**config.mk**
```make
export PLATFORM = asap7
export DESIGN_NAME = msk_halfsine_tx
export DESIGN_NICKNAME = d
export VERILOG_FILES = /design/src/rtl/msk_tx_pkg.sv /design/src/rtl/msk_halfsine_rom.sv /design/src/rtl/msk_halfsine_tx.sv
export SDC_FILE = /design/constraint.sdc
export NUM_CORES = 1
export LEC_CHECK = 0
export ABC_AREA = 1
export BUFFER_PORTS_ARGS = -buffer_cell BUFx2_ASAP7_75t_R
export CORE_UTILIZATION = 30
export CORNER = BC
export CTS_CLUSTER_DIAMETER = 8
export DETAILED_ROUTE_END_ITERATION = 7
export PLACE_DENSITY = 0.47
export SLEW_MARGIN = 10
export SYNTH_ARGS = -nofsm -noshare
export SYNTH_HDL_FRONTEND = slang
export SYNTH_SLANG_ARGS = --single-unit
```
**constraint.sdc**
```tcl
# times in ps, capacitances in fF
create_clock -name clk -period 258 [get_ports clk]
set_input_delay 51.6 -clock clk [delete_from_list [all_inputs] [get_ports clk]]
set_output_delay 51.6 -clock clk [all_outputs]
set_load 2 [all_outputs]
```
**src/rtl/msk_tx_pkg.sv**
```systemverilog
// Shared types and the half-sine pulse table builder for the MSK transmitter.
package msk_tx_pkg;

  typedef enum logic [1:0] {
    ST_IDLE,
    ST_RUN,
    ST_FLUSH
  } state_t;

  // Fixed-point scale for the table builder (2^28) and pi in that scale.
  localparam longint FX_ONE = longint'(1) << 28;
  localparam longint FX_PI  = 64'sd843314857;

  // p[k] = round(amp * sin(pi*k/(2*osf))), clamped to the signed range of wo.
  // Integer Taylor series on the angle folded into [0, pi/2], so elaboration
  // needs no real-number support.
  function automatic int pulse_entry(input int k, input int osf, input int amp,
                                     input int wo);
    longint kk;
    longint x;
    longint term;
    longint sum;
    longint val;
    longint lim;
    kk   = (k > osf) ? longint'(2 * osf - k) : longint'(k);
    x    = (FX_PI * kk) / longint'(2 * osf);
    term = x;
    sum  = x;
    for (int i = 1; i < 8; i++) begin
      term = -((((term * x) / FX_ONE) * x) / FX_ONE) / longint'((2 * i) * (2 * i + 1));
      sum  = sum + term;
    end
    if (sum < 0) sum = 0;
    val = (longint'(amp) * sum + FX_ONE / 2) / FX_ONE;
    lim = (longint'(1) << (wo - 1)) - 1;
    if (val > lim) val = lim;
    return int'(val);
  endfunction

endpackage

```
**src/rtl/msk_halfsine_rom.sv**
```systemverilog
// Dual-port registered half-sine pulse ROM (one port per channel).
module msk_halfsine_rom #(
  parameter int OSF = 20,
  parameter int WO  = 16,
  parameter int AMP = 16384,
  parameter int KW  = $clog2(2 * OSF)
) (
  input  logic          clk,
  input  logic          rst_n,
  input  logic [KW-1:0] idx_i,
  input  logic [KW-1:0] idx_q,
  output logic [WO-1:0] p_i,
  output logic [WO-1:0] p_q
);
  import msk_tx_pkg::*;

  logic [WO-1:0] tab [2*OSF];

  for (genvar g = 0; g < 2 * OSF; g++) begin : g_tab
    localparam int VAL = pulse_entry(g, OSF, AMP, WO);
    assign tab[g] = WO'(VAL);
  end

  // Registered read of both ports.
  // NOTE: only the read registers are reset; the table is constant logic and
  // memory contents never take a reset.
  always_ff @(posedge clk or negedge rst_n) begin
    if (!rst_n) begin
      p_i <= '0;
      p_q <= '0;
    end else begin
      p_i <= tab[idx_i];
      p_q <= tab[idx_q];
    end
  end

endmodule

```
**src/rtl/msk_halfsine_tx.sv**
```systemverilog
// MSK modulator as offset-QPSK with half-sine pulses: even bits on I, odd
// bits on Q, each pulse 2*OSF samples, Q offset by OSF samples.
module msk_halfsine_tx #(
  parameter int OSF = 20,
  parameter int WO  = 16,
  parameter int AMP = 16384
) (
  input  logic                 clk,
  input  logic                 rst_n,
  input  logic                 bit_i,
  input  logic                 bit_val_i,
  output logic                 bit_rdy_o,
  output logic signed [WO-1:0] i_out,
  output logic signed [WO-1:0] q_out,
  output logic                 iq_val_o
);
  import msk_tx_pkg::*;

  localparam int KW = $clog2(2 * OSF);
  localparam int NW = $clog2(OSF);
  localparam logic [NW-1:0] N_LAST = NW'(OSF - 1);
  localparam logic [KW-1:0] K_LAST = KW'(2 * OSF - 1);

  typedef struct packed {
    logic          active;
    logic          sign;
    logic [KW-1:0] k;
  } chan_t;

  state_t        state_q, state_d;
  logic [NW-1:0] n_q, n_d;
  logic          parity_q, parity_d;
  logic          rdy_d;
  logic          accept;
  chan_t         i_q, i_d, q_q, q_d;
  logic [WO-1:0] rom_i, rom_q;

  // Advance one channel: load on accept, else step through the pulse and
  // go inactive after its last sample.
  function automatic chan_t chan_next(input chan_t c, input logic ld, input logic b);
    chan_t r;
    r = c;
    if (ld) begin
      r.active = 1'b1;
      r.sign   = b;
      r.k      = '0;
    end else if (c.active) begin
      if (c.k == K_LAST) begin
        r.active = 1'b0;
        r.k      = '0;
      end else begin
        r.k = c.k + KW'(1);
      end
    end
    return r;
  endfunction

  // Next-state logic: FSM, symbol counter, parity and channel trackers.
  // NOTE: every signal gets a default at the top so no path infers a latch.
  always_comb begin
    accept   = bit_val_i & bit_rdy_o;
    state_d  = state_q;
    n_d      = n_q;
    parity_d = parity_q;
    case (state_q)
      ST_IDLE: begin
        parity_d = 1'b0;
        if (accept) begin
          state_d  = ST_RUN;
          n_d      = '0;
          parity_d = 1'b1;
        end
      end
      ST_RUN: begin
        if (n_q == N_LAST) begin
          n_d = '0;
          if (accept) parity_d = ~parity_q;
          else        state_d  = ST_FLUSH;
        end else begin
          n_d = n_q + NW'(1);
        end
      end
      ST_FLUSH: begin
        if (n_q == N_LAST) begin
          n_d      = '0;
          parity_d = 1'b0;
          state_d  = ST_IDLE;
        end else begin
          n_d = n_q + NW'(1);
        end
      end
      default: state_d = ST_IDLE;
    endcase
    rdy_d = (state_d == ST_IDLE) || ((state_d == ST_RUN) && (n_d == N_LAST));
    i_d   = chan_next(i_q, accept & ~parity_q, bit_i);
    q_d   = chan_next(q_q, accept &  parity_q, bit_i);
  end

  // Control and channel state registers.
  // NOTE: sequential state uses non-blocking assignments so every register
  // samples pre-edge values regardless of statement order.
  always_ff @(posedge clk or negedge rst_n) begin
    if (!rst_n) begin
      state_q   <= ST_IDLE;
      n_q       <= '0;
      parity_q  <= 1'b0;
      bit_rdy_o <= 1'b0;
      i_q       <= '0;
      q_q       <= '0;
    end else begin
      state_q   <= state_d;
      n_q       <= n_d;
      parity_q  <= parity_d;
      bit_rdy_o <= rdy_d;
      i_q       <= i_d;
      q_q       <= q_d;
    end
  end

  // The ROM is addressed with the next index, so its output lines up with
  // the registered channel state and the output stage below stays registered.
  msk_halfsine_rom #(
    .OSF(OSF),
    .WO (WO),
    .AMP(AMP),
    .KW (KW)
  ) u_rom (
    .clk  (clk),
    .rst_n(rst_n),
    .idx_i(i_d.k),
    .idx_q(q_d.k),
    .p_i  (rom_i),
    .p_q  (rom_q)
  );

  // Sign/negation output stage; inactive channels emit zero.
  always_ff @(posedge clk or negedge rst_n) begin
    if (!rst_n) begin
      i_out    <= '0;
      q_out    <= '0;
      iq_val_o <= 1'b0;
    end else begin
      i_out    <= i_q.active ? (i_q.sign ? $signed(rom_i) : -$signed(rom_i)) : '0;
      q_out    <= q_q.active ? (q_q.sign ? $signed(rom_q) : -$signed(rom_q)) : '0;
      iq_val_o <= (state_q != ST_IDLE);
    end
  end

endmodule
```
**asap7_excerpts/config.mk**
```make
# Some lines of asap7/config.mk
# The design's config.mk overrides what is set with ?=.
export DONT_USE_CELLS          = *x1p*_ASAP7* *xp*_ASAP7*
export DONT_USE_CELLS          += SDF* ICG*
export MIN_ROUTING_LAYER       ?= M2
export MIN_CLK_ROUTING_LAYER   ?= M4
export MAX_ROUTING_LAYER       ?= M7
```
**asap7_excerpts/tech.lef**
```lef
# Some lines of asap7/lef/asap7_tech_1x_201209.lef
LAYER M2
  TYPE ROUTING ;
  DIRECTION HORIZONTAL ;
  WIDTH 0.018 ;
  PITCH 0.045 0.036 ;
END M2
LAYER M3
  TYPE ROUTING ;
  DIRECTION VERTICAL ;
  PITCH 0.036 ;
  WIDTH 0.018 ;
END M3
LAYER M4
  TYPE ROUTING ;
  DIRECTION HORIZONTAL ;
  PITCH 0.048 ;
  WIDTH 0.024 ;
END M4
LAYER M5
  TYPE ROUTING ;
  DIRECTION VERTICAL ;
  PITCH 0.048 ;
  WIDTH 0.024 ;
END M5
LAYER M6
  TYPE ROUTING ;
  DIRECTION HORIZONTAL ;
  PITCH 0.064 ;
  WIDTH 0.032 ;
END M6
LAYER M7
  TYPE ROUTING ;
  DIRECTION VERTICAL ;
  PITCH 0.064 ;
  WIDTH 0.032 ;
  TYPE ROUTING ;
  DIRECTION VERTICAL ;
END M7
# Some lines of asap7/lef/asap7sc7p5t_28_R_1x_220121a.lef
SITE asap7sc7p5t
  CLASS CORE ;
  SIZE 0.054 BY 0.270 ;
END asap7sc7p5t
```
**asap7_excerpts/setRC.tcl**
```tcl
# Some lines of asap7/setRC.tcl
# Resistance in kohm and capacitance in fF, per um of wire. Final timing uses extracted values instead.
set_layer_rc -layer M2 -resistance 4.62311E-02 -capacitance 1.84542E-01
set_layer_rc -layer M3 -resistance 3.63251E-02 -capacitance 1.53955E-01
set_layer_rc -layer M4 -resistance 2.03083E-02 -capacitance 1.89434E-01
set_layer_rc -layer M5 -resistance 1.93005E-02 -capacitance 1.71593E-01
set_layer_rc -layer M6 -resistance 1.18619E-02 -capacitance 1.76146E-01
set_layer_rc -layer M7 -resistance 1.25311E-02 -capacitance 1.47030E-01
set_wire_rc -signal -resistance 3.23151E-02 -capacitance 1.73323E-01
set_wire_rc -clock -resistance 5.13971E-02 -capacitance 1.44549E-01
```
**asap7_excerpts/cells.lib**
```liberty
/* An excerpt, not the whole library; the values are those that the flow read. Cells: for some kinds
   of gate, the type with the most instances after synthesis (run 1). It also covers part of the
   worst setup path after layout (run 1). Delay tables are given for some arcs of that path. Units
   and nominal conditions, the same in each file, are given once. Other cells, attributes and tables
   are omitted. */
/* asap7/lib/NLDM/asap7sc7p5t_AO_RVT_FF_nldm_211120.lib.gz */
library (asap7sc7p5t_AO_RVT_FF_nldm_211120) {
  delay_model : table_lookup;
  capacitive_load_unit (1,ff);
  leakage_power_unit : "1pW";
  time_unit : "1ps";
  voltage_unit : "1V";
  nom_temperature : 0;
  nom_voltage : 0.77;
  operating_conditions (PVT_0P77V_0C) {
    process : 1;
    temperature : 0;
    voltage : 0.77;
  }
  lu_table_template (delay_template_7x7_x1) {
    variable_1 : input_net_transition;
    variable_2 : total_output_net_capacitance;
  }
  cell (AOI21x1_ASAP7_75t_R) {
    area : 0.11664;
    pin (Y) {
      direction : output;
      function : "(!A1 * !B) + (!A2 * !B)";
      timing () {
        related_pin : "A2";
        timing_sense : negative_unate;
        timing_type : combinational;
        cell_rise (delay_template_7x7_x1) {
          index_1 ("5, 10, 20, 40, 80, 160, 320");
          index_2 ("0.36, 0.72, 1.44, 2.88, 5.76, 11.52, 23.04");
          values ( \
            "6.61904, 7.57595, 9.43794, 13.1391, 20.4504, 35.0378, 64.2007", \
            "7.76555, 8.77546, 10.6628, 14.3608, 21.6687, 36.3202, 65.4578", \
            "9.39493, 10.5845, 12.7651, 16.7629, 24.143, 38.7732, 67.8957", \
            "11.7534, 13.1869, 15.8286, 20.4805, 28.7235, 43.594, 72.5818", \
            "15.2158, 17.0023, 20.3459, 26.1667, 36.0269, 52.7429, 82.5106", \
            "20.6427, 22.9044, 27.1395, 34.3163, 46.5634, 66.3428, 100.886", \
            "29.273, 32.1719, 37.6842, 47.0505, 62.379, 87.3435, 128.041" \
          );
        }
      }
    }
    pin (A1) {
      direction : input;
      capacitance : 1.23979;
    }
    pin (A2) {
      direction : input;
      capacitance : 1.08977;
    }
    pin (B) {
      direction : input;
      capacitance : 1.24162;
    }
  }
}
/* asap7/lib/NLDM/asap7sc7p5t_INVBUF_RVT_FF_nldm_220122.lib.gz */
library (asap7sc7p5t_INVBUF_RVT_FF_nldm_211120) {
  cell (INVx1_ASAP7_75t_R) {
    area : 0.04374;
    leakage_power () {
      value : 32.6162;
    }
    pin (Y) {
      direction : output;
      function : "!A";
    }
    pin (A) {
      direction : input;
      capacitance : 0.683716;
    }
  }
}
/* asap7/lib/NLDM/asap7sc7p5t_OA_RVT_FF_nldm_211120.lib.gz */
library (asap7sc7p5t_OA_RVT_FF_nldm_211120) {
  cell (OAI21x1_ASAP7_75t_R) {
    area : 0.11664;
    leakage_power () {
      value : 91.5746;
    }
    pin (Y) {
      direction : output;
      function : "(!A1 * !A2) + (!B)";
    }
    pin (A1) {
      direction : input;
      capacitance : 1.23921;
    }
    pin (A2) {
      direction : input;
      capacitance : 1.07892;
    }
    pin (B) {
      direction : input;
      capacitance : 1.37889;
    }
  }
}
/* asap7/lib/NLDM/asap7sc7p5t_SIMPLE_RVT_FF_nldm_211120.lib.gz */
library (asap7sc7p5t_SIMPLE_RVT_FF_nldm_250407) {
  lu_table_template (delay_template_7x7) {
    variable_1 : input_net_transition;
    variable_2 : total_output_net_capacitance;
  }
  cell (NAND2x2_ASAP7_75t_R) {
    area : 0.1458;
    pin (Y) {
      direction : output;
      function : "(!A) + (!B)";
      timing () {
        related_pin : "B";
        timing_sense : negative_unate;
        timing_type : combinational;
        cell_rise (delay_template_7x7) {
          index_1 ("5, 10, 20, 40, 80, 160, 320");
          index_2 ("1.44, 2.88, 5.76, 11.52, 23.04, 46.08, 92.16");
          values ( \
            "6.34255, 8.44249, 12.4331, 20.1678, 35.4578, 65.9191, 126.773", \
            "7.92297, 10.0419, 14.0515, 21.8378, 37.182, 67.673, 128.519", \
            "10.1703, 12.9648, 17.418, 25.23, 40.6147, 71.1516, 132.055", \
            "13.4707, 17.103, 22.9483, 32.1045, 47.5638, 78.1597, 139.102", \
            "18.4065, 23.1983, 30.8732, 42.9056, 61.3501, 92.3147, 153.208", \
            "26.0384, 32.2279, 42.4121, 58.3301, 82.613, 119.963, 181.664", \
            "38.362, 46.5426, 59.8287, 80.7345, 113.105, 162.384, 237.035" \
          );
        }
      }
    }
    pin (A) {
      direction : input;
      capacitance : 2.09909;
    }
    pin (B) {
      direction : input;
      capacitance : 2.22176;
    }
  }
  cell (NOR2x1_ASAP7_75t_R) {
    area : 0.08748;
    cell_leakage_power : 45.8729;
    leakage_power () {
      value : 45.8729;
    }
    pin (Y) {
      direction : output;
      function : "(!A * !B)";
    }
    pin (A) {
      direction : input;
      capacitance : 1.08944;
    }
    pin (B) {
      direction : input;
      capacitance : 1.10419;
    }
  }
}
/* asap7/lib/NLDM/asap7sc7p5t_SEQ_RVT_FF_nldm_220123.lib */
library (asap7sc7p5t_SEQ_RVT_FF_nldm_220123) {
  lu_table_template (delay_template_7x7) {
    variable_1 : input_net_transition;
    variable_2 : total_output_net_capacitance;
  }
  cell (DFFASRHQNx1_ASAP7_75t_R) {
    area : 0.37908;
    leakage_power () {
      value : 190.671;
    }
    pin (QN) {
      direction : output;
      function : "IQN";
      timing () {
        related_pin : "CLK";
        timing_sense : non_unate;
        timing_type : rising_edge;
        cell_rise (delay_template_7x7) {
          index_1 ("5, 10, 20, 40, 80, 160, 320");
          index_2 ("0.72, 1.44, 2.88, 5.76, 11.52, 23.04, 46.08");
          values ( \
            "36.9439, 40.4758, 46.3054, 55.9834, 72.4464, 103.23, 163.707", \
            "38.459, 42.001, 47.8334, 57.5094, 74.0094, 104.727, 165.441", \
            "41.1668, 44.7092, 50.5411, 60.2201, 76.7139, 107.432, 168.159", \
            "45.1073, 48.6359, 54.4694, 64.1477, 80.6348, 111.372, 172.001", \
            "50.24, 53.786, 59.6159, 69.2883, 85.7843, 116.456, 177.253", \
            "56.9003, 60.432, 66.263, 75.9417, 92.3965, 123.158, 183.723", \
            "64.9872, 68.507, 74.3301, 83.9773, 100.474, 131.281, 191.669" \
          );
        }
      }
    }
    pin (CLK) {
      direction : input;
      capacitance : 0.503152;
    }
    pin (D) {
      direction : input;
      capacitance : 0.623429;
    }
    pin (RESETN) {
      direction : input;
      capacitance : 0.802909;
    }
    pin (SETN) {
      direction : input;
      capacitance : 1.16446;
    }
    ff (IQN,IQNN) {
      clear : "!SETN";
      clocked_on : "CLK";
      next_state : "!D";
      preset : "!RESETN";
    }
  }
}
```
# After elaboration in Yosys (flattened, before gate mapping)
# Memories as Yosys holds them, arrays and structs flattened. A register that Yosys moved wholly into a read port is not among the register bits.
# Cells that the tools add are included.
# word_totals
reg_bits,58
rom_bits,2048
word_cells,75
mem_count,2
inputBits,4
# op_classes
eq_ne,10
n_reduce_logical,10
n_addsub,5
muxes,29
bitwise_logic,6
# memory_table
memory,words,word_bits,rd,rd_clocked_by_memory_dff,write_ports,line_no,text
(no name shown),64,16,1,1,0,msk_halfsine_rom.sv:32,p_i <= tab[idx_i];
(no name shown),64,16,1,1,0,msk_halfsine_rom.sv:33,p_q <= tab[idx_q];
# ops
op,count
$mux 16,4
$mux 6,6
$neg 16->16,2
$not 6->7,2
$add 6x1->6 const B,2
$eq 6x6->1 const B,2
$eq 5x5->1 const B,2
$mux 1,10
$mux 5,2
$pmux 5 s2,1
$mux 2,4
$ne 2x2->1 const B,3
$pmux 2 s3,1
$add 5x1->5 const B,1
$eq 2x1->1 const B,2
$logic_not 2->1,2
$reduce_and 4->1,1
$and 1x1->1,3
$pmux 1 s3,1
$reduce_bool 3->1,1
$eq 2x2->1 const B,1
$logic_not 1->1,2
$reduce_bool 2->1,1
$reduce_or 2->1,1
other kinds (3),3

# Longest topological paths before layout
# Gate-level depths: netlist (run 1).
# depth
word_depth,7
mapped_depth,12

# By module
# A second synthesis (run 1) with hierarchy kept.
# unflattened
hier_cells,771
area_unflattened_um2,93.779
# modules_own_cells
mod,cells_per_inst,instances,area_each_um2
msk_halfsine_tx,384,1,49.426
msk_halfsine_rom,387,1,44.352

# Worst setup path before layout (run 1)
# No wires, ideal clock.
# synth_path
path_kind,reg-to-reg
start,register i_q[0] (netlist bit)
end,register u_rom.p_i[0]
setup_slack_ps,15.8
arrival_ps,227.1
stages_incl_launch_ff,10
setup_time_ps,15.2
path_cell_list,DFFASRHQNx1 > NOR2x2 > NAND3x2 > NOR2x1 > NAND2x2 > XOR2x2 > NAND2x1 > BUFx2 > OAI21x1 > OAI21x1
# synth_between
elab_chain_cells,5
elab_cells_between_ends,6
cone_classes,add/sub (1); eq/ne (1); mux (3); bitwise (1)
# synth_rtl
element,line_no,text
from (decl),msk_halfsine_tx.sv:35,"chan_t i_q, i_d, q_q, q_d;"
from (signal assigned),msk_halfsine_tx.sv:115,i_q <= i_d;
$add 6x1->6 / $eq 6x6->1 (equally long branches),"msk_halfsine_tx.sv:52, msk_halfsine_tx.sv:48",
$mux 6,msk_halfsine_tx.sv:48,if (c.k == K_LAST) begin
$mux 6 (*),msk_halfsine_tx.sv:47,end else if (c.active) begin
$mux 6 (*),msk_halfsine_tx.sv:43,if (ld) begin
$not 6->7 (not written as such) (*),msk_halfsine_rom.sv:32,
to (decl),msk_halfsine_rom.sv:12,"output logic [WO-1:0] p_i,"
# Every way passes the cells marked *; elsewhere a longest branch is shown, timed or not.
# A chain may end at the register's enable or synchronous reset.

# Final worst setup path (run 1)
# layout_path
start,register i_q[1] (netlist bit)
end,register u_rom.p_i[1]
# The elaborated chain is that of the path after synthesis.

# Cells and area after synthesis (run 1), for the excerpt's cell types
# synth_cells_by_type
cell_type,count,area_um2
OAI21x1,104,12.131
DFFASRHQNx1,88,33.359
NOR2x1,86,7.523
INVx1,84,3.674
AOI21x1,46,5.365
NAND2x2,18,2.624
other types (28),332,34.744
all cells,758,99.421

# Slew, load and delay along the final worst setup path (run 1)
# Extracted parasitics: loads include the wires, and delays are computed at the effective capacitance, not at the whole load.
# layout_launch
path_kind,reg-to-reg
launch_clk_at_ps,50.8
# layout_arcs
cell_type,pins,edges,wire_delay_in_ps,input_slew_ps,output_load_fF,arc_delay_ps
DFFASRHQNx1,CLK to QN,rise to rise,0.0,22.8,3.79,53.9
INVx2,A to Y,rise to fall,0.3,33.7,7.05,18.6
NAND3x2,C to Y,fall to rise,0.6,25.3,2.26,18.8
NOR2x1,B to Y,rise to fall,0.3,20.1,2.27,13.8
NAND2x2,B to Y,fall to rise,0.2,22.3,4.84,16.4
XOR2x2,A to Y,rise to rise,0.3,21.5,3.00,30.6
NAND2x1,B to Y,rise to fall,0.1,13.8,5.39,17.2
BUFx6f,A to Y,fall to fall,0.2,31.0,22.26,24.8
OAI21x1,B to Y,fall to rise,7.5,34.2,1.91,12.5
NOR2x1,B to Y,rise to fall,0.1,22.7,1.15,10.7
AOI21x1,A2 to Y,fall to rise,0.1,12.4,0.88,9.6
# layout_path_end
arrival_ps,287.4
required_time_ps,296.4
setup_slack_ps,9.0

==> impl_summary.md, run 1 <==
Clock network
The number of clock sinks is roughly 90. For the worst-skew pair, the clock arrives at the later sink with an insertion delay of 51 ps. The H-tree was split into 3 levels. Clock-pin slew was measured on the worst setup and hold paths at 23 ps. The number of hold buffers added after CTS was 0. The number of clock buffers added by TritonCTS is 9.

TritonCTS built the clock tree. The clock passes through at most 2 buffers. The cell sitting at the root of the clock tree is a BUFx4_ASAP7_75t_R.

Layout
0 antenna diodes ended up in the layout. The number of nets in the layout is 921. The sequential cell area in the final layout is 33.4 um^2. The share of cells above drive strength 1 is 24.2%. The total of fill cells in the finished design is 1,606. Relative to the synthesized area, the layout overhead comes to 14.2%. The area of combinational cells with multiple inputs is between 50 and 60 um^2.

Place
The number of port buffers is 37. Routability-driven placement finished with a final weighted congestion of 0.570. Summed over all nets, the half-perimeter wirelength after detailed placement is 1.53 mm.

Global routing
The first global-routing pass estimated 3.10 mm of wire. The remaining global-route overflow is 0. Entering global routing, the biggest net connects 28 pins.

The global-route usage over all layers is between 5 and 6%. The number of global-route vias before repair came to 6,012.

Synth
The most used flip-flop cell after synthesis is DFFASRHQNx1_ASAP7_75t_R. The top cell type by area accounts for 33.6% of the synthesized area. By count the netlist is led by OAI21x1_ASAP7_75t_R (104), DFFASRHQNx1_ASAP7_75t_R (88), NOR2x1_ASAP7_75t_R (86). The number of instances in the synthesized netlist is 758. Summing every instance area after synthesis gives 99.4 um^2.

Averaged over all synthesized cells, the footprint is 0.131 um^2. The biggest area contributor in the post-synthesis netlist is DFFASRHQNx1_ASAP7_75t_R. The number of warnings issued by yosys is 1. Sorting the synthesized cells by area gives the leading types as DFFASRHQNx1_ASAP7_75t_R (34%), OAI21x1_ASAP7_75t_R (12%), NOR2x1_ASAP7_75t_R (7.6%). The share of the Yosys chip area taken by registers is 33.6%. The most instantiated library cell after synthesis is OAI21x1_ASAP7_75t_R.

The unique cell type count in the Yosys netlist is 34. The register bit total from synthesis is between 80 and 90. In the synthesized netlist the async set-or-reset flop fraction comes to 100%.

Die
The die area is 408 um^2. After floorplanning, the core was sized to cover 328 um^2. The number of I/O pins is 38. Measured along the y axis, the die boundary spans 20.2 um. The row count is 67. In this run the horizontal extent of the chip is 20.2 um.

The initial utilization of the core area, before any placement, comes to 30.3%.

STA
Of the available clock period, the critical path in the final layout requires a little over nine tenths. The worst-case clock skew is around 4.0 ps. The final max-slew violation count came to 0. Setup repair after global routing left no endpoint under its margin. Measured against its own limit, the worst slew margin works out to 67.7%. The slew of the pin with the lowest slew margin is approximately 100 ps.

Setup violations remaining at the end of the flow were counted as 0. The final period demand of the worst path is approximately 250 ps. The total count of hold-check failures in the final report is 0. For this run, the top clock speed supported by timing is approximately 4.0 GHz. In the final timing run, aggregate negative setup slack is 0 ps.

Route
The DRC violation total after the first TritonRoute iteration is 102. After detailed routing, the total wire length is ~1.9 mm. The detailed router placed 6,569 vias in this run.

In this run the remaining antenna-violating nets after routing total 0. Dividing the detail-routed wire length by the instance count gives between 1.5 and 2 um. After detailed routing, the number of remaining DRC violations is 0. After detailed routing, the number of vias per cell comes to between 6 and 7. The pre-antenna-repair detailed-routing pass consisted of 3 iterations.

Setup path
The maximum fanout count along the critical path is 18. The data arrival at the endpoint of the critical path is 287 ps. The worst setup path is of the reg -> reg kind.

The worst setup path is launched from a register. Data on the critical path is required at its endpoint by 296 ps. The sort of element at the end of the critical path is a register.

Min path
The path category of the worst min-delay check is in -> async.

Job
Max-cap violations in this run came to 0.

Outcome
The run finished with clean final reports.
[cells by family after synthesis]
family / after synthesis / synth area share, %
compound gates: 216 / 24.2
xor+xnor: 13 / 2.10
buf+inv: 131 / 8.40
flops: 88 / 33.6
other cells: 1 / 0.0440
simple gates: 309 / 31.7
[layer usage]
metal,up-vias,track usage [%],routed length (um)
M5,0,1.10,26
M1,2686,-,-
M6,0,0,0
M7,-,0,0
M4,30,1.44,107
M2,3661,15.0,868
M3,192,11.4,914
[what timing repair did]
item | 4_1_cts | 5_1_grt
endpoints found under the setup margin | 0 | 2
setup buffers | 0 | 1
gates resized for setup | 0 | 1
hold endpoints to repair | 0 | 0
[through the flow]
stage	cells	utilization, %	hold WS (ps)	setup WS, ps	instance area [um^2]
3_3_place_gp	1039	34.0	40.9	9.74	111
5_1_grt	1056	34.6	9.00	2.31	114
3_5_place_dp	1039	34.0	41.0	9.01	111
2_1_floorplan	845	-	34.7	15.8	103
6_report	1056	34.6	10.8	9.03	114
4_1_cts	1055	34.6	9.08	8.62	113
[state kept, by name, summed over array words and instances, names as in the netlist]
| name | flops |
|---|---|
| state_q | 2 |
| u_rom.p_i | 15 |
| bit_rdy_o | 1 |
| q_out | 16 |
| parity_q | 1 |
| n_q | 5 |
| i_q | 8 |
| i_out | 16 |
| iq_val_o | 1 |
| q_q | 8 |
| u_rom.p_q | 15 |
[worst max-delay path: stages (launching register included)]
cell and delay (ps):
DFFASRHQNx1_ASAP7_75t_R 54, INVx2_ASAP7_75t_R 19, NAND3x2_ASAP7_75t_R 19, NOR2x1_ASAP7_75t_R 14, NAND2x2_ASAP7_75t_R 16, XOR2x2_ASAP7_75t_R 31, NAND2x1_ASAP7_75t_R 17, BUFx6f_ASAP7_75t_R 25
OAI21x1_ASAP7_75t_R 13, NOR2x1_ASAP7_75t_R 11, AOI21x1_ASAP7_75t_R 10
[path summary, 6_finish.rpt]
path                                      start                      to  slack [ps]  cells past startpoint
max                            i_q[1]$_DFF_PN0_  u_rom.p_i[1]$_DFF_PN0_           9                     10
min                                       rst_n      q_out[3]$_DFF_PN0_          11                      1
max reg2reg                    i_q[1]$_DFF_PN0_  u_rom.p_i[1]$_DFF_PN0_           9                     10
min reg2reg                state_q[0]$_DFF_PN0_      iq_val_o$_DFF_PN0_          41                      1
max in group asynchronous                 rst_n  u_rom.p_i[7]$_DFF_PN0_         181                      2
min in group clk                          bit_i      i_q[6]$_DFFE_PN0P_          15                      2
[area by class of cell]
| class | count | area share (%) |
|---|---|---|
| clock buffers | 10 | 0.873 |
| clock inverters | 6 | 0.911 |
| inverters | 102 | 4.25 |
| multi-input cells | 538 | 50.8 |
| flip-flops and latches | 88 | 29.4 |
| well taps | 134 | 3.44 |
| tie cells | 88 | 3.39 |
| repair buffers | 90 | 7.00 |
[placed cells by master, fill, tap and decap left out]
cell type / count
XNOR2x2_ASAP7_75t_R: 3
BUFx2_ASAP7_75t_R: 38
AOI21x1_ASAP7_75t_R: 46
BUFx4_ASAP7_75t_R: 9
AND2x2_ASAP7_75t_R: 19
INVx4_ASAP7_75t_R: 2
BUFx4f_ASAP7_75t_R: 1
AND4x1_ASAP7_75t_R: 8
AND3x1_ASAP7_75t_R: 32
BUFx6f_ASAP7_75t_R: 10
OAI22x1_ASAP7_75t_R: 3
XOR2x2_ASAP7_75t_R: 10
NOR2x1_ASAP7_75t_R: 86
NAND3x2_ASAP7_75t_R: 2
NOR2x2_ASAP7_75t_R: 19
NAND2x1_ASAP7_75t_R: 79
AOI211x1_ASAP7_75t_R: 3
INVx5_ASAP7_75t_R: 4
NAND2x2_ASAP7_75t_R: 18
CKINVDCx5p33_ASAP7_75t_R: 2
INVx3_ASAP7_75t_R: 2
OA21x2_ASAP7_75t_R: 19
TIEHIx1_ASAP7_75t_R: 88
INVx2_ASAP7_75t_R: 14
NOR3x1_ASAP7_75t_R: 6
OAI21x1_ASAP7_75t_R: 104
BUFx3_ASAP7_75t_R: 42
INVx1_ASAP7_75t_R: 84
OR3x1_ASAP7_75t_R: 13
AO21x1_ASAP7_75t_R: 39
DFFASRHQNx1_ASAP7_75t_R: 88
AO32x1_ASAP7_75t_R: 1
OA211x2_ASAP7_75t_R: 1
OR2x2_ASAP7_75t_R: 8
NAND3x1_ASAP7_75t_R: 19
Power of run 1 is left out: the tool's default activity adds up to more than one toggle a clock period on the data nets, which glitch-free logic cannot reach.
==> run 2: changes to the inputs <==
--- a/config.mk
+++ b/config.mk
@@ -12,6 +12,7 @@
 export CTS_CLUSTER_DIAMETER = 8
 export DETAILED_ROUTE_END_ITERATION = 7
 export PLACE_DENSITY = 0.47
+export REMOVE_ABC_BUFFERS = 1
 export SLEW_MARGIN = 10
 export SYNTH_ARGS = -nofsm -noshare
 export SYNTH_HDL_FRONTEND = slang
==> run 2 against run 1 <==
Net effect:
- register-to-register slack barely moved
- design area grew 0.69%
- wire length increased by 5.0%
- highest routed layer unchanged
- critical path depth grew 1
- count of clock-buffer cells in the layout up 3
- worst hold slack improved by 2.5 ps
- die area is the same
- fmax shrank 0.50%
- critical endpoint is now u_rom.p_i[11]$_DFF_PN0_
- worst setup slack worse by 1.2 ps
- utilization increased by 0.24 points
==> impl_summary.md, run 2 (synthesis gave the netlist of run 1 again) <==
STA
The remaining max-slew budget at the tightest pin was 68.4% (was 67.7%). The maximum frequency from static timing analysis was 4.00 GHz (was 4.02 GHz). The worst-case clock skew is 4.07 ps (was 3.96 ps). The fraction of the cycle the final worst path needs is 97.0% (was 96.5%). The final period demand of the worst path came to 250 ps (was 249 ps). The final max-slew violation count was 0 (unchanged).

RSZ-0062 raised after global routing: false (unchanged). The worst-case setup margin in the final layout was 7.79 ps (was 9.03 ps). The total count of hold-check failures in the final report was 0 (unchanged). The final setup violation count is 0 (unchanged). The slew of the pin with the lowest slew margin is 101 ps (was 103 ps).

Setup path
Cell Chain, Critical Path: BUFx6f > OAI21x1 > OAI21x1 > NOR2x2 > BUFx3 > NAND2x2 > NAND2x1 > OAI21x1 > OAI21x1 > NOR2x1 > OAI21x1 (was INVx2 > NAND3x2 > NOR2x1 > NAND2x2 > XOR2x2 > NAND2x1 > BUFx6f > OAI21x1 > NOR2x1 > AOI21x1). The biggest cell delay along the critical path came to 54 ps (about the same). The slowest stage cell on the critical path was DFFASRHQNx1_ASAP7_75t_R (unchanged). The data arrival at the endpoint of the critical path is 286 ps (was 287 ps). The register-to-register setup slack is 8 ps (was 9 ps). The gate family responsible for the most delay along the worst path is compound AO/OA/AOI/OAI gates (was simple AND/OR/NAND/NOR gates). The total buffers and inverters traversed by the critical path is 2 (unchanged). The worst flop-to-flop path endpoint is u_rom.p_i[11]$_DFF_PN0_ (was u_rom.p_i[1]$_DFF_PN0_). The maximum fanout count along the critical path is 10 (was 18). The path type of the worst setup path is reg -> reg (unchanged). The sort of element at the end of the critical path is a register (unchanged). The critical path data required time is 293 ps (was 296 ps). The nature of the critical path startpoint is a register (unchanged).

The cell repeated most along the worst path is OAI21x1_ASAP7_75t_R (was NOR2x1_ASAP7_75t_R). The start of the worst register-to-register path is i_q[7]$_DFF_PN0_ (was i_q[1]$_DFF_PN0_). The critical path startpoint was i_q[7]$_DFF_PN0_ (was i_q[1]$_DFF_PN0_). The worst-case reg-to-reg path depth is 11 (was 10). The cell depth of the worst setup path was 11 (was 10).

The critical path endpoint is u_rom.p_i[11]$_DFF_PN0_ (was u_rom.p_i[1]$_DFF_PN0_).

Clock network
The worst-skew pair later-pin latency came to 50 ps (was 51 ps). The total CTS buffers was 9 (unchanged). The maximum count of clock buffers along a single path is 2 (unchanged). The count of hold buffers inserted by post-cts repair was 0 (unchanged). The clock edge transition at the registers on the reported setup and hold paths is 20 ps (was 23 ps).

The H-tree level count came to 3 (unchanged). The root buffer selected by CTS is BUFx4_ASAP7_75t_R (unchanged). The TritonCTS clock tree is built (unchanged). The number of clock sinks is 88 (unchanged).

Layout
The cell area after layout came to 114 um^2 (about the same). The number of nets in the layout was 933 (was 921). The total of fill cells in the finished design is 1,611 (was 1,606). The area of combinational cells with multiple inputs is 57.7 um^2 (about the same). Top Registers: i_out x16, q_out x16 (unchanged). The share of cells above drive strength 1 is 25.2% (was 24.2%). The most common cell after layout, fill and taps aside is OAI21x1_ASAP7_75t_R (unchanged). The number of inserted diodes was 0 (unchanged). Most frequent cells in the layout: OAI21x1_ASAP7_75t_R (104), DFFASRHQNx1_ASAP7_75t_R (88), TIEHIx1_ASAP7_75t_R (88) (unchanged). The sequential cell area in the final layout was 33.4 um^2 (unchanged).

The area added between synthesis and finish is 15.0% (was 14.2%).

Route
The number of nets with antenna violations after detailed routing was 0 (unchanged). The routed via count divided by cell count is 6.37 (was 6.22). The routed wire length per instance is 1.89 um (was 1.82 um). The routed wire length is 2.01 mm (was 1.92 mm). The number of vias in the routed layout came to 6,794 (was 6,569). The DRC violation total after the first TritonRoute iteration came to 148 (was 102).

The post-detailed-route DRC marker count is 0 (unchanged). The detailed-router iteration count before antenna repair is 3 (unchanged).

Place
The worst setup slack before clock tree synthesis is 7.25 ps (was 9.01 ps). The placer congestion estimate is 0.548 (was 0.570). The placed standard-cell area is 112 um^2 (was 111 um^2). The half-perimeter wire length after placement came to 1.59 mm (was 1.53 mm).

The number of port buffers came to 37 (unchanged).

Global routing
The pin count of the biggest net entering global routing came to 36 (was 28). The global-route usage over all layers is 6.18% (was 5.93%). The first-pass GRT wire length is 3.23 mm (was 3.10 mm). The number of global-route vias before repair is 5,967 (was 6,012). The remaining global-route overflow is 0 (unchanged).

Die
The row count came to 67 (unchanged). The core footprint is 328 um^2 (unchanged). The starting density of the core was 30.3% (unchanged). The die area is 408 um^2 (unchanged). The floorplan die width was 20.2 um (unchanged).

The height of the chip came to 20.2 um (unchanged). The number of I/O pins was 38 (unchanged).

Outcome
Outcome: finished clean (unchanged).

Min path
The path category of the worst min-delay check is in -> async (unchanged).

Job
The count of max-cap constraint violations was 0 (unchanged).
run 2: layer usage:
layer	global-route usage [%]	up-vias	wire length [um]
M2	17.0	3851	978
M5	1.47	0	34
M4	0.965	34	101
M7	0	-	0
M1	-	2710	-
M6	0	0	0
M3	10.9	199	898
run 2: how the worst min path moves through the flow:
stage	start	to	slack, ps
after floorplan	rst_n	bit_rdy_o$_DFF_PN0_	35
after global placement	state_q[0]$_DFF_PN0_	iq_val_o$_DFF_PN0_	41
after detailed placement	state_q[0]$_DFF_PN0_	iq_val_o$_DFF_PN0_	41
after CTS	rst_n	q_out[14]$_DFF_PN0_	12
after global routing	rst_n	q_out[7]$_DFF_PN0_	12
final	rst_n	q_out[7]$_DFF_PN0_	13
run 2: area by class of cell:
class / count / area share (%)
tap: 134 / 3.42
clock inverter: 2 / 0.140
inverter: 102 / 4.22
timing repair buffer: 102 / 7.89
sequential: 88 / 29.2
tie: 88 / 3.37
clock buffer: 13 / 1.33
multi-input combinational: 538 / 50.5
run 2: repair_timing:
item	in CTS	in global routing
gates resized for setup	0	1
setup buffers	0	8
setup endpoints to repair	0	6
run 2: worst reg2reg max path: stages, from the launching register on:
cell	delay [ps]
DFFASRHQNx1_ASAP7_75t_R	54
BUFx6f_ASAP7_75t_R	24
OAI21x1_ASAP7_75t_R	17
OAI21x1_ASAP7_75t_R	17
NOR2x2_ASAP7_75t_R	21
BUFx3_ASAP7_75t_R	24
NAND2x2_ASAP7_75t_R	14
NAND2x1_ASAP7_75t_R	17
OAI21x1_ASAP7_75t_R	16
OAI21x1_ASAP7_75t_R	13
NOR2x1_ASAP7_75t_R	10
OAI21x1_ASAP7_75t_R	10
run 2: through the flow:
stage,std cells,TNS (ps),hold slack (ps),utilization (%)
3_3_place_gp,1044,0,40.6,34.1
3_5_place_dp,1044,0,40.8,34.1
6_report,1067,0,13.3,34.8
4_1_cts,1059,0,11.9,34.6
5_1_grt,1067,0,11.8,34.8
2_1_floorplan,816,-1231,34.7,-
Power of run 2 is left out for the same reason.
==> run 3: changes to the inputs <==
==> constraint.sdc (replaced) <==
# times in ps, capacitances in fF
create_clock -name clk -period 258 [get_ports clk]
set_input_delay 64.5 -clock clk [delete_from_list [all_inputs] [get_ports clk]]
set_output_delay 64.5 -clock clk [all_outputs]
set_load 2 [all_outputs]
==> run 3 against run 2 <==
Net effect:
- sequential cell count did not move
- non-clock buffer count up 22
- critical path depth is 1 lower
- utilization up 0.71 points
==> impl_summary.md, run 3 (synthesis gave the netlist of run 1 again) <==
Die
The starting density of the core is 30.3% (unchanged). The number of I/O pins is 38 (unchanged). The floorplan die width is 20.2 um (unchanged). The height of the chip is 20.2 um (unchanged).

The row count is 67 (unchanged). The core footprint is 328 um^2 (unchanged). The die area is 408 um^2 (unchanged).

Clock network
The H-tree level count was 3 (unchanged). The clock edge transition at the registers on the reported setup and hold paths is 21 ps (was 20 ps). The total CTS buffers was 9 (unchanged). The TritonCTS clock tree is built (unchanged). The total of cells resized after clock tree synthesis is 0 (unchanged). The number of clock sinks came to 88 (unchanged). The count of hold buffers inserted by post-cts repair was 0 (unchanged). The worst-skew pair later-pin latency is 50 ps (about the same).

The maximum count of clock buffers along a single path is 2 (unchanged). The root buffer selected by CTS was BUFx4_ASAP7_75t_R (unchanged).

Route
The post-route M2 wirelength is 977 um (was 978 um). The uppermost signal routing layer after detailed routing is M5 (unchanged). The number of nets with antenna violations after detailed routing was 0 (unchanged). The routed wire length per instance is 1.86 um (was 1.89 um). The detailed-router iteration count before antenna repair is 3 (unchanged). The DRC violation total after the first TritonRoute iteration is 75 (was 148). The routed wire length came to 2.03 mm (was 2.01 mm). The post-detailed-route DRC marker count was 0 (unchanged). The routed via count divided by cell count is 6.24 (was 6.37). The wire length on M3 was 916 um (was 898 um). The routed length on M4 was 102 um (was 101 um). The number of vias in the routed layout is 6,807 (was 6,794).

STA
The final max-slew violation count is 0 (unchanged). The final period demand of the worst path came to 249 ps (was 250 ps). The slew of the pin with the lowest slew margin was 104 ps (was 101 ps). The fraction of the cycle the final worst path needs is 96.4% (was 97.0%).

The summed negative setup slack over all endpoints is 0 ps (unchanged). The worst hold slack is 24.2 ps (was 13.3 ps). The worst-case clock skew is 4.12 ps (was 4.07 ps). The maximum frequency from static timing analysis came to 4.02 GHz (was 4.00 GHz).

The remaining max-slew budget at the tightest pin is 67.3% (was 68.4%). The total count of hold-check failures in the final report was 0 (unchanged). The final setup violation count came to 0 (unchanged).

Setup path
The path type of the worst setup path is reg -> reg (unchanged). The sort of element at the end of the critical path is a register (unchanged). The critical path data required time came to 293 ps (about the same). The biggest cell delay along the critical path was 52 ps (was 54 ps). The cell repeated most along the worst path was NAND2x1_ASAP7_75t_R (was OAI21x1_ASAP7_75t_R). The nature of the critical path startpoint is a register (unchanged). The maximum fanout count along the critical path is 10 (unchanged). The slowest stage cell on the critical path is DFFASRHQNx1_ASAP7_75t_R (unchanged).

The data arrival at the endpoint of the critical path is 283 ps (was 286 ps). Cell Chain, Critical Path: BUFx3 > XOR2x2 > INVx1 > NOR2x2 > NAND2x1 > INVx2 > NAND2x1 > AND3x1 > NOR2x1 > OAI21x1 (was BUFx6f > OAI21x1 > OAI21x1 > NOR2x2 > BUFx3 > NAND2x2 > NAND2x1 > OAI21x1 > OAI21x1 > NOR2x1 > OAI21x1).

Job
The count of max-cap constraint violations is 0 (unchanged).

Layout
The non-filler instance count after layout is 1,090 (was 1,067). The number of inserted diodes was 0 (unchanged). Top Registers: i_out x16, q_out x16 (unchanged). Most frequent cells in the layout: OAI21x1_ASAP7_75t_R (104), DFFASRHQNx1_ASAP7_75t_R (88), TIEHIx1_ASAP7_75t_R (88) (unchanged). The number of nets in the layout is 955 (was 933).

The share of cells above drive strength 1 came to 26.9% (was 25.2%). The area added between synthesis and finish is 17.4% (was 15.0%). The most common cell after layout, fill and taps aside is OAI21x1_ASAP7_75t_R (unchanged). The cell area after layout is 117 um^2 (was 114 um^2).

Min path
The path category of the worst min-delay check was in -> async (unchanged).

Global routing
The pin count of the biggest net entering global routing was 39 (was 36). The number of global-route vias before repair was 6,121 (was 5,967). The remaining global-route overflow is 0 (unchanged). The first-pass GRT wire length is 3.26 mm (was 3.23 mm). The global-route usage over all layers is 6.28% (was 6.18%).

Place
The number of cells after detailed placement is 1,070 (was 1,044). The placed standard-cell area is 114 um^2 (was 112 um^2). The half-perimeter wire length after placement is 1.64 mm (was 1.59 mm). The placer congestion estimate is 0.562 (was 0.548).

The number of port buffers was 37 (unchanged).

Outcome
Outcome: finished clean (unchanged).
-- run 3: changes by cell type in the layout (fill, tap and decap cells not counted) --
cell                 previous run  this run
BUFx3_ASAP7_75t_R              54        72
BUFx6f_ASAP7_75t_R             11        15
BUFx12_ASAP7_75t_R              0         1
BUFx2_ASAP7_75t_R              38        39
INVx3_ASAP7_75t_R               3         2
NAND2x1_ASAP7_75t_R            78        79
NAND2x2_ASAP7_75t_R            19        18
-- run 3: cell type report --
cell class                      instances  area, um^2
Fill cell                            1613         212
Multi-Input combinational cell        538        57.7
Sequential cell                        88        33.4
Timing Repair Buffer                  124        11.2
Inverter                              102        4.83
Tap cell                              134        3.91
Tie cell                               88        3.85
Clock buffer                           15        1.82
Clock inverter                          1      0.0875
-- run 3: metrics by stage --
| stage | utilization (%) | setup slack, ps |
|---|---|---|
| finish | 35.6 | 9.36 |
| global route | 35.6 | -0.534 |
| CTS | 35.4 | 4.61 |
| detailed placement | 34.9 | 2.44 |
| global placement | 34.9 | 3.53 |
| floorplan | - | -61.2 |
-- run 3: final timing paths --
check | cells after the start | to | from | slack, ps
setup / recovery | 10 | u_rom.p_i[11]$_DFF_PN0_ | i_q[7]$_DFF_PN0_ | 9
hold / removal | 1 | q_out[14]$_DFF_PN0_ | rst_n | 24
setup reg to reg | 10 | u_rom.p_i[11]$_DFF_PN0_ | i_q[7]$_DFF_PN0_ | 9
hold reg to reg | 1 | iq_val_o$_DFF_PN0_ | state_q[0]$_DFF_PN0_ | 40
max in group asynchronous | 2 | i_out[6]$_DFF_PN0_ | rst_n | 162
min in group clk | 2 | q_q[6]$_DFFE_PN0P_ | bit_i | 30
-- run 3: repair_timing --
item / CTS / global route
setup buffers: 0 / 4
hold endpoints to repair: 0 / 0
setup endpoints to repair: 0 / 11
-- run 3: routing by layer --
metal	vias to the layer above	track usage, %
M7	-	0
M6	0	0
M5	0	1.42
M4	29	1.02
M3	216	11.4
M2	3808	17.0
M1	2754	-
-- run 3: critical path: cells and delay by family, from the launching register on --
family                    cells  cell delay (ps)
xor gates and xnor gates      1               28
DFF                           1               52
buffers and inverters         3               55
AOI/OAI and AO/OA             1                9
and+or+nand+nor               5               86
Power of run 3 is left out for the same reason.
